$ cat config.mk
export PLATFORM = asap7
export DESIGN_NAME = axil_reg_bank
export DESIGN_NICKNAME = d
export VERILOG_FILES = /design/src/rtl/axil_reg_bank.sv
export SDC_FILE = /design/constraint.sdc
export NUM_CORES = 1
export LEC_CHECK = 0
export ABC_CLOCK_PERIOD_IN_PS = 610
export BUFFER_PORTS_ARGS = -buffer_cell BUFx2_ASAP7_75t_R
export CORE_UTILIZATION = 42
export CORNER = BC
export CTS_BUF_LIST = BUFx8_ASAP7_75t_R
export CTS_CLUSTER_DIAMETER = 8
export DETAILED_ROUTE_END_ITERATION = 8
export GPL_TIMING_DRIVEN = 0
export PLACE_DENSITY = 0.69
export SYNTH_ARGS = -nofsm -noshare
export SYNTH_HDL_FRONTEND = slang
export SYNTH_SLANG_ARGS = --single-unit
$ cat constraint.sdc
# times in ps, capacitances in fF
create_clock -name clk -period 610 [get_ports clk]
set_input_delay 183 -clock clk [delete_from_list [all_inputs] [get_ports clk]]
set_output_delay 183 -clock clk [all_outputs]
set_load 2 [all_outputs]
$ cat src/rtl/axil_reg_bank.sv
// AXI-Lite slave register bank: NS read-only status words, NC read/write
// config words and NK control words with per-bit hardware clear.
// The write path keeps one AW entry and one W entry. It commits a write when
// both entries are held and the B channel can take a new response.
// The read path answers every AR handshake with a response on the next cycle.
// Optional feature macro: AXIL_REG_BANK_SLVERR_EN
//   defined     -> writes to status/unmapped words and reads of unmapped
//                  words answer SLVERR (2'b10)
//   not defined -> every response is OKAY (2'b00)
// The decoded address window is BW bits wide and AW must be larger than BW.
// Register state behaves the same way in both builds.

module axil_reg_bank #(
    parameter int DW = 32,
    parameter int AW = 32,
    parameter int BW = 12,
    parameter int NS = 2,
    parameter int NC = 2,
    parameter int NK = 1,
    parameter logic [NC*DW-1:0] CFG_RST = '0
) (
    input  logic                 clk,
    input  logic                 rstn,
    input  logic [NS*DW-1:0]     status_in,
    output logic [NC*DW-1:0]     config_out,
    output logic [NC-1:0]        cfg_wr_pulse,
    input  logic [NK*DW-1:0]     ctrl_hw_clr,
    output logic [NK*DW-1:0]     ctrl_out,
    input  logic                 awvalid,
    output logic                 awready,
    input  logic [AW-1:0]        awaddr,
    input  logic                 wvalid,
    output logic                 wready,
    input  logic [DW-1:0]        wdata,
    input  logic [DW/8-1:0]      wstrb,
    output logic                 bvalid,
    input  logic                 bready,
    output logic [1:0]           bresp,
    input  logic                 arvalid,
    output logic                 arready,
    input  logic [AW-1:0]        araddr,
    output logic                 rvalid,
    input  logic                 rready,
    output logic [DW-1:0]        rdata,
    output logic [1:0]           rresp
);

    localparam int IW = BW - 2;
    localparam int NW = NS + NC + NK;
    localparam int SW = DW / 8;
    localparam logic [1:0] RESP_OKAY = 2'b00;

    // Word indices taken from the live address buses
    logic [IW-1:0]           w_awIdx;
    logic [IW-1:0]           w_arIdx;

    // Held write address and held write data
    logic                    r_awHeld;
    logic [IW-1:0]           r_awIdx;
    logic                    r_wHeld;
    logic [DW-1:0]           r_wData;
    logic [SW-1:0]           r_wStrb;

    // Response channel state
    logic                    r_bvalid;
    logic [1:0]              r_bresp;
    logic                    r_rvalid;
    logic [DW-1:0]           r_rdata;
    logic [1:0]              r_rresp;

    // Register storage
    logic [NC-1:0][DW-1:0]   r_cfg;
    logic [NK-1:0][DW-1:0]   r_ctrl;
    logic [NC-1:0]           r_cfgPulse;

    // Decode and handshake helpers
    logic                    w_fire;
    logic                    w_awHs;
    logic                    w_wHs;
    logic                    w_arHs;
    logic [NC-1:0]           w_wrCfgHit;
    logic [NK-1:0]           w_wrCtrlHit;
    logic [DW-1:0]           w_rdWord;
    logic [1:0]              w_bRespNext;
    logic [1:0]              w_rRespNext;
    logic                    w_unusedAddrBits;

    // Merge new data into a word, changing only the bytes whose strobe is set
    function automatic logic [DW-1:0] strobed(input logic [DW-1:0] cur,
                                              input logic [DW-1:0] data,
                                              input logic [SW-1:0] strb);
        logic [DW-1:0] result;
        result = cur;
        for (int k = 0; k < SW; k++) begin
            if (strb[k]) begin
                result[k*8 +: 8] = data[k*8 +: 8];
            end
        end
        return result;
    endfunction

    assign w_awIdx = awaddr[BW-1:2];
    assign w_arIdx = araddr[BW-1:2];

    // Byte-lane bits and bits above the window have no meaning to the decoder
    assign w_unusedAddrBits = ^{awaddr[AW-1:BW], awaddr[1:0], araddr[AW-1:BW], araddr[1:0]};

    // A write commits once both halves are held and the B slot is free or is being freed
    assign w_fire  = r_awHeld && r_wHeld && (!r_bvalid || bready);
    assign awready = !r_awHeld || w_fire;
    assign wready  = !r_wHeld || w_fire;
    assign arready = !r_rvalid || rready;

    assign w_awHs = awvalid && awready;
    assign w_wHs  = wvalid && wready;
    assign w_arHs = arvalid && arready;

    assign bvalid       = r_bvalid;
    assign bresp        = r_bresp;
    assign rvalid       = r_rvalid;
    assign rdata        = r_rdata;
    assign rresp        = r_rresp;
    assign config_out   = r_cfg;
    assign ctrl_out     = r_ctrl;
    assign cfg_wr_pulse = r_cfgPulse;

`ifdef AXIL_REG_BANK_SLVERR_EN
    // Only config and control words accept writes; only mapped words answer reads
    assign w_bRespNext = (({1'b0, r_awIdx} >= (IW+1)'(NS)) && ({1'b0, r_awIdx} < (IW+1)'(NW)))
                         ? RESP_OKAY : 2'b10;
    assign w_rRespNext = ({1'b0, w_arIdx} < (IW+1)'(NW)) ? RESP_OKAY : 2'b10;
`else
    assign w_bRespNext = RESP_OKAY;
    assign w_rRespNext = RESP_OKAY;
`endif

    // Decode which config or control word the held write address targets
    always_comb begin
        w_wrCfgHit  = '0;
        w_wrCtrlHit = '0;
        for (int i = 0; i < NC; i++) begin
            w_wrCfgHit[i] = (r_awIdx == IW'(NS + i));
        end
        for (int i = 0; i < NK; i++) begin
            w_wrCtrlHit[i] = (r_awIdx == IW'(NS + NC + i));
        end
    end

    // Select the read word; unmapped indices read as zero
    always_comb begin
        w_rdWord = '0;
        for (int i = 0; i < NS; i++) begin
            if (w_arIdx == IW'(i)) begin
                w_rdWord = status_in[i*DW +: DW];
            end
        end
        for (int i = 0; i < NC; i++) begin
            if (w_arIdx == IW'(NS + i)) begin
                w_rdWord = r_cfg[i];
            end
        end
        for (int i = 0; i < NK; i++) begin
            if (w_arIdx == IW'(NS + NC + i)) begin
                w_rdWord = r_ctrl[i];
            end
        end
    end

    // Write address holder: a new address can replace one that commits in the same cycle
    always_ff @(posedge clk) begin
        if (!rstn) begin
            r_awHeld <= 1'b0;
            r_awIdx  <= '0;
        end else if (w_awHs) begin
            r_awHeld <= 1'b1;
            r_awIdx  <= w_awIdx;
        end else if (w_fire) begin
            r_awHeld <= 1'b0;
        end
    end

    // Write data holder, which mirrors the address holder
    always_ff @(posedge clk) begin
        if (!rstn) begin
            r_wHeld <= 1'b0;
            r_wData <= '0;
            r_wStrb <= '0;
        end else if (w_wHs) begin
            r_wHeld <= 1'b1;
            r_wData <= wdata;
            r_wStrb <= wstrb;
        end else if (w_fire) begin
            r_wHeld <= 1'b0;
        end
    end

    // Write response: raised by a commit, held until the master takes it
    always_ff @(posedge clk) begin
        if (!rstn) begin
            r_bvalid <= 1'b0;
            r_bresp  <= RESP_OKAY;
        end else if (w_fire) begin
            r_bvalid <= 1'b1;
            r_bresp  <= w_bRespNext;
        end else if (bready) begin
            r_bvalid <= 1'b0;
        end
    end

    // Config words and their one-cycle write pulses, which line up with the new value
    always_ff @(posedge clk) begin
        if (!rstn) begin
            r_cfg      <= CFG_RST;
            r_cfgPulse <= '0;
        end else begin
            for (int i = 0; i < NC; i++) begin
                r_cfgPulse[i] <= w_fire && w_wrCfgHit[i];
                if (w_fire && w_wrCfgHit[i]) begin
                    r_cfg[i] <= strobed(r_cfg[i], r_wData, r_wStrb);
                end
            end
        end
    end

    // Control words: the hardware clear is applied after any AXI update, so a clear wins on a bit
    always_ff @(posedge clk) begin
        if (!rstn) begin
            r_ctrl <= '0;
        end else begin
            for (int i = 0; i < NK; i++) begin
                if (w_fire && w_wrCtrlHit[i]) begin
                    r_ctrl[i] <= strobed(r_ctrl[i], r_wData, r_wStrb) & ~ctrl_hw_clr[i*DW +: DW];
                end else begin
                    r_ctrl[i] <= r_ctrl[i] & ~ctrl_hw_clr[i*DW +: DW];
                end
            end
        end
    end

    // Read response: captured at the AR handshake and held until the master takes it
    always_ff @(posedge clk) begin
        if (!rstn) begin
            r_rvalid <= 1'b0;
            r_rdata  <= '0;
            r_rresp  <= RESP_OKAY;
        end else if (w_arHs) begin
            r_rvalid <= 1'b1;
            r_rdata  <= w_rdWord;
            r_rresp  <= w_rRespNext;
        end else if (rready) begin
            r_rvalid <= 1'b0;
        end
    end

endmodule

==> results of run 1 <==
[worst register-to-register path, stage delays in order, from the launching register on]
cell and delay [ps]:
DFFHQNx1 46, NOR2x2 16, OR4x2 40, BUFx6f 20, OR5x2 49, BUFx6f 25, NAND2x1 15, AND4x2 26
[Yosys cell counts (all sizes together)]
library cell,instances,area (um2)
NAND2,82,7.173
OAI21,47,5.482
OR3,5,0.4374
NAND3,1,0.1604
NOR2,9,0.8456
AO32,35,4.082
BUF,83,6.459
AND2,18,1.575
OA211,120,14.00
OR2,34,3.149
AND4,38,4.345
AND3,14,1.225
AO221,21,3.062
OR4,6,0.6853
AO22,24,3.149
AND5,2,0.2333
DFFHQN,180,52.49
OA21,48,4.899
TIELO,1,0.04374
AO21,58,5.074
INV,208,9.098
OR5,8,0.9914
NOR3,3,0.4811
[worst max path at each step]
stage	cells after the start	slack, ps	end	start
3_3_place_gp	5	140	wready	bready
4_1_cts	5	140	wready	bready
5_1_grt	5	136	wready	bready
6_report	5	141	wready	bready
3_5_place_dp	5	140	wready	bready
2_1_floorplan	3	185	wready	bready
[power breakdown]
part,switching (uW),internal (uW)
clock,198,148
sequential,7.60,462
combinational,70.7,66.4
[metrics by stage]
stage | setup slack [ps] | hold WS [ps]
after floorplan | 185.0 | 45.05
after global placement | 140.4 | 45.77
after detailed placement | 139.6 | 45.80
after CTS | 139.7 | 46.30
after global routing | 135.5 | 47.30
final | 140.7 | 46.21
[logic make-up (layout without fill, tap and decap cells)]
group	count (synthesis)	count (layout)
AND/OR/NAND/NOR	220	220
flip-flops	180	180
AO/OA/AOI/OAI	353	353
other	1	4
buffers and inverters	291	615
[cell usage in the layout (no fill, tap or decap), types with 6 or more instances in the layout]
| master | count |
|---|---|
| AND4x2 | 32 |
| OR2x4 | 6 |
| AO221x1 | 21 |
| NAND2x1 | 82 |
| BUFx8 | 17 |
| AO21x1 | 58 |
| INVx1 | 209 |
| OA21x2 | 48 |
| NOR2x1 | 8 |
| DFFHQNx1 | 180 |
| BUFx2 | 367 |
| AO32x1 | 35 |
| OA211x2 | 120 |
| AND3x1 | 14 |
| OR2x2 | 28 |
| AO22x1 | 24 |
| OAI21x1 | 47 |
| AND2x2 | 18 |
| AND4x1 | 6 |
[layer usage]
metal  wire length [um]  global-route usage  up-vias
M1                    -                   -     4228
M4                  489             0.04274      209
M5                  214             0.04315        0
M7                    0                   0        -
M6                    0                   0        0
M3                 1878              0.2482      920
M2                 1526              0.2886     6013
[sequential cells by signal, summed over array words and instances (netlist names)]
signal / cells
bvalid: 1
cfg_wr_pulse: 2
config_out: 64
ctrl_out: 32
r_awHeld: 1
r_awIdx: 10
r_wData: 32
r_wHeld: 1
r_wStrb: 4
rdata: 32
rvalid: 1
[area by class of cell]
| class | count | area, um2 |
|---|---|---|
| clock buffers | 17 | 2.974 |
| repair buffers | 292 | 21.29 |
| clock inverters | 15 | 2.931 |
| tie cells | 4 | 0.1750 |
| well taps | 128 | 3.732 |
| fillers | 1684 | 142.1 |
| inverters | 208 | 9.098 |
| flip-flops and latches | 180 | 52.49 |
| multi-input cells | 573 | 61.05 |
| plain buffers | 83 | 6.459 |
==> summary.md, run 1 <==
| Metric | Value |
|---|---|
| Critical path required time | `427 ps` |
| WL/cell | `2.739 um` |
| Total CTS buffers | `17` |
| CP delay by family, top | `buffers and inverters` |
| Cts repair resizes | `0` |
| CP Launch Type | `input pin` |
| Final period util | `0.7693` |
| Final #Nets | `1562` |
| Slew Limit Fails | `0` |
| Ant. Diodes | `0` |
| Cells after Synth | `~1000` |
| Worst VDD drop | `1999 uV` |
| Final WL | `4.109 mm` |
| Clk buf depth | `2` |
| Slowest cell delay on critical path | `31 ps` |
| I/O Buffers | `around 290` |
| Simple-Gate Fraction of Synth Area | `0.1650` |
| Largest net degree at the start of global routing | `19` |
| H-tree levels | `4` |
| Internal reg-to-reg setup slack | `364 ps` |
| Final setup viols | `0` |
| Starting Density | `0.4271` |
| Iter 0 DRT Violations | `283` |
| TNS Setup | `0 ps` |
| Post-CTS Setup Repair Bufs | `0` |
| Antenna Nets Post-Route | `0` |
| Area Overhead vs Synth | `24.05%` |
| Number of iterations in the first detailed-routing pass | `6` |
| Placed cells | `1468` |
| Compound-Gate Fraction of Synth Area | `0.3078` |
| Largest family of logic cells by synthesized area | `compound AO/OA/AOI/OAI gates` |
| Via count | `about 11000` |
| First-pass GRT wire length | `5.939 mm` |
| Placed Area | `154.3 um2` |
| Worst-Margin Slew | `57.58 ps` |
| Core ar. | `302.3 um2` |
| Worst path bufs/invs | `3` |
| Worst-path clk slew | `approximately 15 ps` |
| Clock Latency Late Sink | `52 ps` |
| Hold_buf cts | `0` |
| Root buffer cell | `BUFx8` |
| P_leak | `~0.10 uW` |
| Reg2Reg Depth | `7` |
| Hold crit path type | `reg2reg` |
| WP data arrival | `286 ps` |
| Tot GR Track Use | `0.1274` |
| Worst Path Max Fanout | `10` |
| RSZ-0062 raised after global routing | `no` |
| Post-route insts no fill | `1500` |
| Critical Path End Type | `output port` |
| Synthesis Warnings | `1` |
| Adder-cell share of the synthesized area | `0` |
| Vias per inst | `7.580` |
| Worst rel slew slack | `0.8201` |
| Max_cap viols | `0` |
| Number of library cell types mapped by synthesis | `30` |
| Die height | `19.53 um` |
| CP most frequent cell | `BUFx2` |
| GP Congestion | `0.6208` |
| Util after Layout | `0.5299` |
| Die ar. | `around 380 um2` |
| Vias in the first global route | `10080` |
| Clock Sinks | `180` |
| CTS tree | `built` |
| Share of post-route cells with drive strength above 1 | `0.4869` |
| Post-DP HPWL | `3.365 mm` |
| Synth Register Bits | `180` |
| Hold Fails Final Rpt | `0` |
| Slowest CP cell | `BUFx2` |
| Hold wc startpoint | `ctrl_out[26]` |
| Die width | `19.53 um` |
| Achievable Freq | `roughly 2100 MHz` |
| XOR/XNOR Fraction of Synth Area | `0` |
| # rows | `64` |
| Cell area after layout | `~160 um2` |
| Total gr overflow | `0` |
| Setup CP Type | `in2out` |
| Minimum clock period after layout | `469.3 ps` |
| Min-Delay Endpoint | `ctrl_out[26]` |
| Ports | `342` |
| Power per cell area | `5946 nW/um2` |
| Crit path cell chain | `BUFx2 -> NOR2x2 -> OAI21x1 -> BUFx2 -> BUFx2` |
| Worst R2R Start | `bvalid` |
| Status | `finished clean` |
| Register area share after synthesis | `0.4065` |
| DRC violations left | `0` |
| Syn Area/Cell | `0.1236 um2` |
| Hold path cells | `2` |
| Pwr Total | `952.6 uW` |
| Reg2reg end | `ctrl_out[28]` |
| Mapped Area | `129.1 um2` |
| Worst Skew | `5.269 ps` |
(Power assumes the default switching activity.)
==> run 2: changes to the inputs <==
ABC_AREA = 1   (was not set)
ABC_CLOCK_PERIOD_IN_PS = 450   (was 610)
PLACE_DENSITY = 0.68   (was 0.69)
clock period = 450 ps   (was 610 ps; I/O delays follow)
==> run 2 against run 1 <==
Net effect: first-iteration DRC count decreased by 32%; via count increased by 0.78%; critical path depth unchanged; highest routed layer unchanged; hold slack got worse by 0.65 ps; global-route usage decreased by 1.3 points; clock-buffer cell count increased by 3; clock power increased by 31%; routed wire length decreased by 0.46%; non-clock buffer count decreased by 4; area after synthesis increased by 13%.
==> summary.md, run 2 <==
| Metric | Value |
|---|---|
| Status | `finished clean` |
| Placement Setup Slack | `111.2 ps` |
| Share of post-route cells with drive strength above 1 | `0.3378` |
| Area Overhead vs Synth | `20.42%` |
| Register area share after synthesis | `0.3584` |
| Most common cell after layout, fill and taps aside | `BUFx2` |
| Util after Layout | `0.5156` |
| Setup CP Type | `in2out` |
| Worst path bufs/invs | `3` |
| Cts repair resizes | `0` |
| Hold Worst Slack | `45.56 ps` |
| Ports | `342` |
| Cells after Synth | `1174` |
| CP delay by family, top | `buffers and inverters` |
| Die height | `20.67 um` |
| Vias per inst | `7.000` |
| Commonest cells post-synth | `INVx1 (241), DFFHQNx1 (180), NOR2x1 (140)` |
| Slew Limit Fails | `0` |
| Worst Path Max Fanout | `3` |
| TNS Setup | `0 ps` |
| RSZ-0062 raised after global routing | `no` |
| Iter 0 DRT Violations | `193` |
| Pwr Total | `1308 uW` |
| CP most frequent cell | `BUFx2` |
| Die ar. | `427.4 um2` |
| Via count | `between 10000 and 15000` |
| Syn Area/Cell | `0.1248 um2` |
| Hold Fails Final Rpt | `0` |
| Total CTS buffers | `17` |
| DRC violations left | `0` |
| PnR worst setup slack | `110.8 ps` |
| H-tree levels | `4` |
| I/O Buffers | `293` |
| Slowest CP cell | `AND2x2` |
| GP Congestion | `0.5802` |
| DR WL M4 | `just over 400 um` |
| Post-CTS Setup Repair Bufs | `0` |
| Core ar. | `approximately 340 um2` |
| Share of the synthesized area in the top cell type | `0.3584` |
| Worst Skew | `6.120 ps` |
| Mapped Area | `approximately 150 um2` |
| Filler cells | `about 1900` |
| Top Layer Used | `M5` |
| Max_cap viols | `0` |
| Antenna Nets Post-Route | `0` |
| Crit path cell chain | `BUFx2 -> OAI21x1 -> AND2x2 -> INVx1 -> BUFx2` |
| Largest net degree at the start of global routing | `17` |
| Starting Density | `0.4282` |
| CTS tree | `built` |
| Total gr overflow | `0` |
| Clock Sinks | `180` |
| Ant. Diodes | `0` |
| Achievable Freq | `2948 MHz` |
| Most common cell in the synthesized netlist | `INVx1` |
| Worst VDD drop | `2648 uV` |
| Final WL | `a little over 4 mm` |
| Area of the multi-input gates | `75.98 um2` |
| Hold crit path type | `reg2reg` |
| Clock Latency Late Sink | `52 ps` |
| Critical path required time | `roughly 320 ps` |
| Final period util | `0.7538` |
| Routed M2 length | `1.613 mm` |
| WP data arrival | `204 ps` |
| WL M3 | `~1.9 mm` |
| Final #Nets | `1692` |
| Most frequent cells in the layout | `BUFx2 (356), INVx1 (241), DFFHQNx1 (180)` |
| Top_reg_cell synth | `DFFHQNx1` |
| Tot GR Track Use | `0.1141` |
| Power per cell area | `7414 nW/um2` |
| CP Launch Type | `input pin` |
| Vias in the first global route | `~11000` |
| Synth top area cells | `DFFHQNx1 (36%), NOR2x1 (8.4%), OAI21x1 (8.1%)` |
| Number of iterations in the first detailed-routing pass | `4` |
| Worst-path clk slew | `14 ps` |
| Post-DP HPWL | `3.332 mm` |
| # rows | `just under 70` |
| Synthesis Warnings | `1` |
| Max reg flops | `64` |
| Minimum clock period after layout | `339.2 ps` |
| Number of library cell types mapped by synthesis | `23` |
| First-pass GRT wire length | `5.952 mm` |
| Worst rel slew slack | `0.7490` |
| Root buffer cell | `BUFx8` |
| Clk buf depth | `2` |
| Register area | `52.49 um2` |
| Hold_buf cts | `0` |
| FFs w/ async S/R, synth | `0` |
| P_leak | `0.1054 uW` |
| Die width | `20.67 um` |
| Critical Path End Type | `output port` |
| Synth Register Bits | `180` |
| Cell taking the most area after synthesis | `DFFHQNx1` |
| WL/cell | `2.498 um` |
| Final setup viols | `0` |
| Slowest cell delay on critical path | `19 ps` |
| Worst-Margin Slew | `~80 ps` |
-- run 2: cell types whose count changed in the layout (fill, tap and decap cells not counted), moves of 21 or more --
cell     delta
NOR2x1    +132
AOI21x1    +98
OA211x2    -74
NAND3x1    +67
OAI22x1    +62
OAI21x1    +55
AO32x1     -35
AND4x2     -32
INVx1      +32
OR2x2      -28
AO21x1     -26
AO22x1     -24
AO221x1    -21
NAND2x1    -21
-- run 2: cells by family after synthesis --
kind of cell | count (synthesis) | synth area share
AOI/OAI and AO/OA | 375 | 0.3011
buffers and inverters | 326 | 0.1226
and+or+nand+nor | 292 | 0.2176
DFF | 180 | 0.3584
other | 1 | 0.0002986
-- run 2: area by class of cell --
cell class / count / area share
well taps: 136 / 0.02248
clock inverters: 11 / 0.005373
inverters: 248 / 0.06241
clock buffers: 20 / 0.01984
multi-input cells: 667 / 0.4308
plain buffers: 78 / 0.03943
tie cells: 4 / 0.0009920
repair buffers: 293 / 0.1211
flip-flops and latches: 180 / 0.2976
-- run 2: worst register-to-register path, stage by stage, from the launching register on --
cell	delay [ps]
DFFHQNx1	47
OAI21x1	22
NOR2x2	16
NAND2x2	28
INVx6	13
NAND3x2	27
BUFx12f	26
OAI21x1	14
AOI21x1	10
-- run 2: path summary, 6_finish.rpt --
check,from,end,slack [ps],depth (start not counted)
max,bready,wready,111,5
min,rdata[21],rdata[21],46,2
max reg2reg,bvalid,config_out[35],229,8
min reg2reg,rdata[21],rdata[21],46,2
-- run 2: per-stage QoR --
stage	cell area [um2]	std cells
3_3_place_gp	171.9	1606
2_1_floorplan	146.6	1177
4_1_cts	176.4	1637
5_1_grt	176.4	1637
6_report	176.4	1637
3_5_place_dp	171.9	1606
-- run 2: layer usage --
metal / GRT usage / up-vias
M1: - / 4389
M2: 0.2595 / 6173
M3: 0.2226 / 709
M4: 0.04307 / 188
M5: 0.03290 / 0
M6: 0 / 0
M7: 0 / -
-- run 2: report_power, final --
group | total, uW | switching (uW) | leakage (uW) | internal (uW)
sequential | 642 | 15.1 | 0.0294 | 627
clock | 453 | 238 | 0.00375 | 215
combinational | 213 | 127 | 0.0722 | 85.3
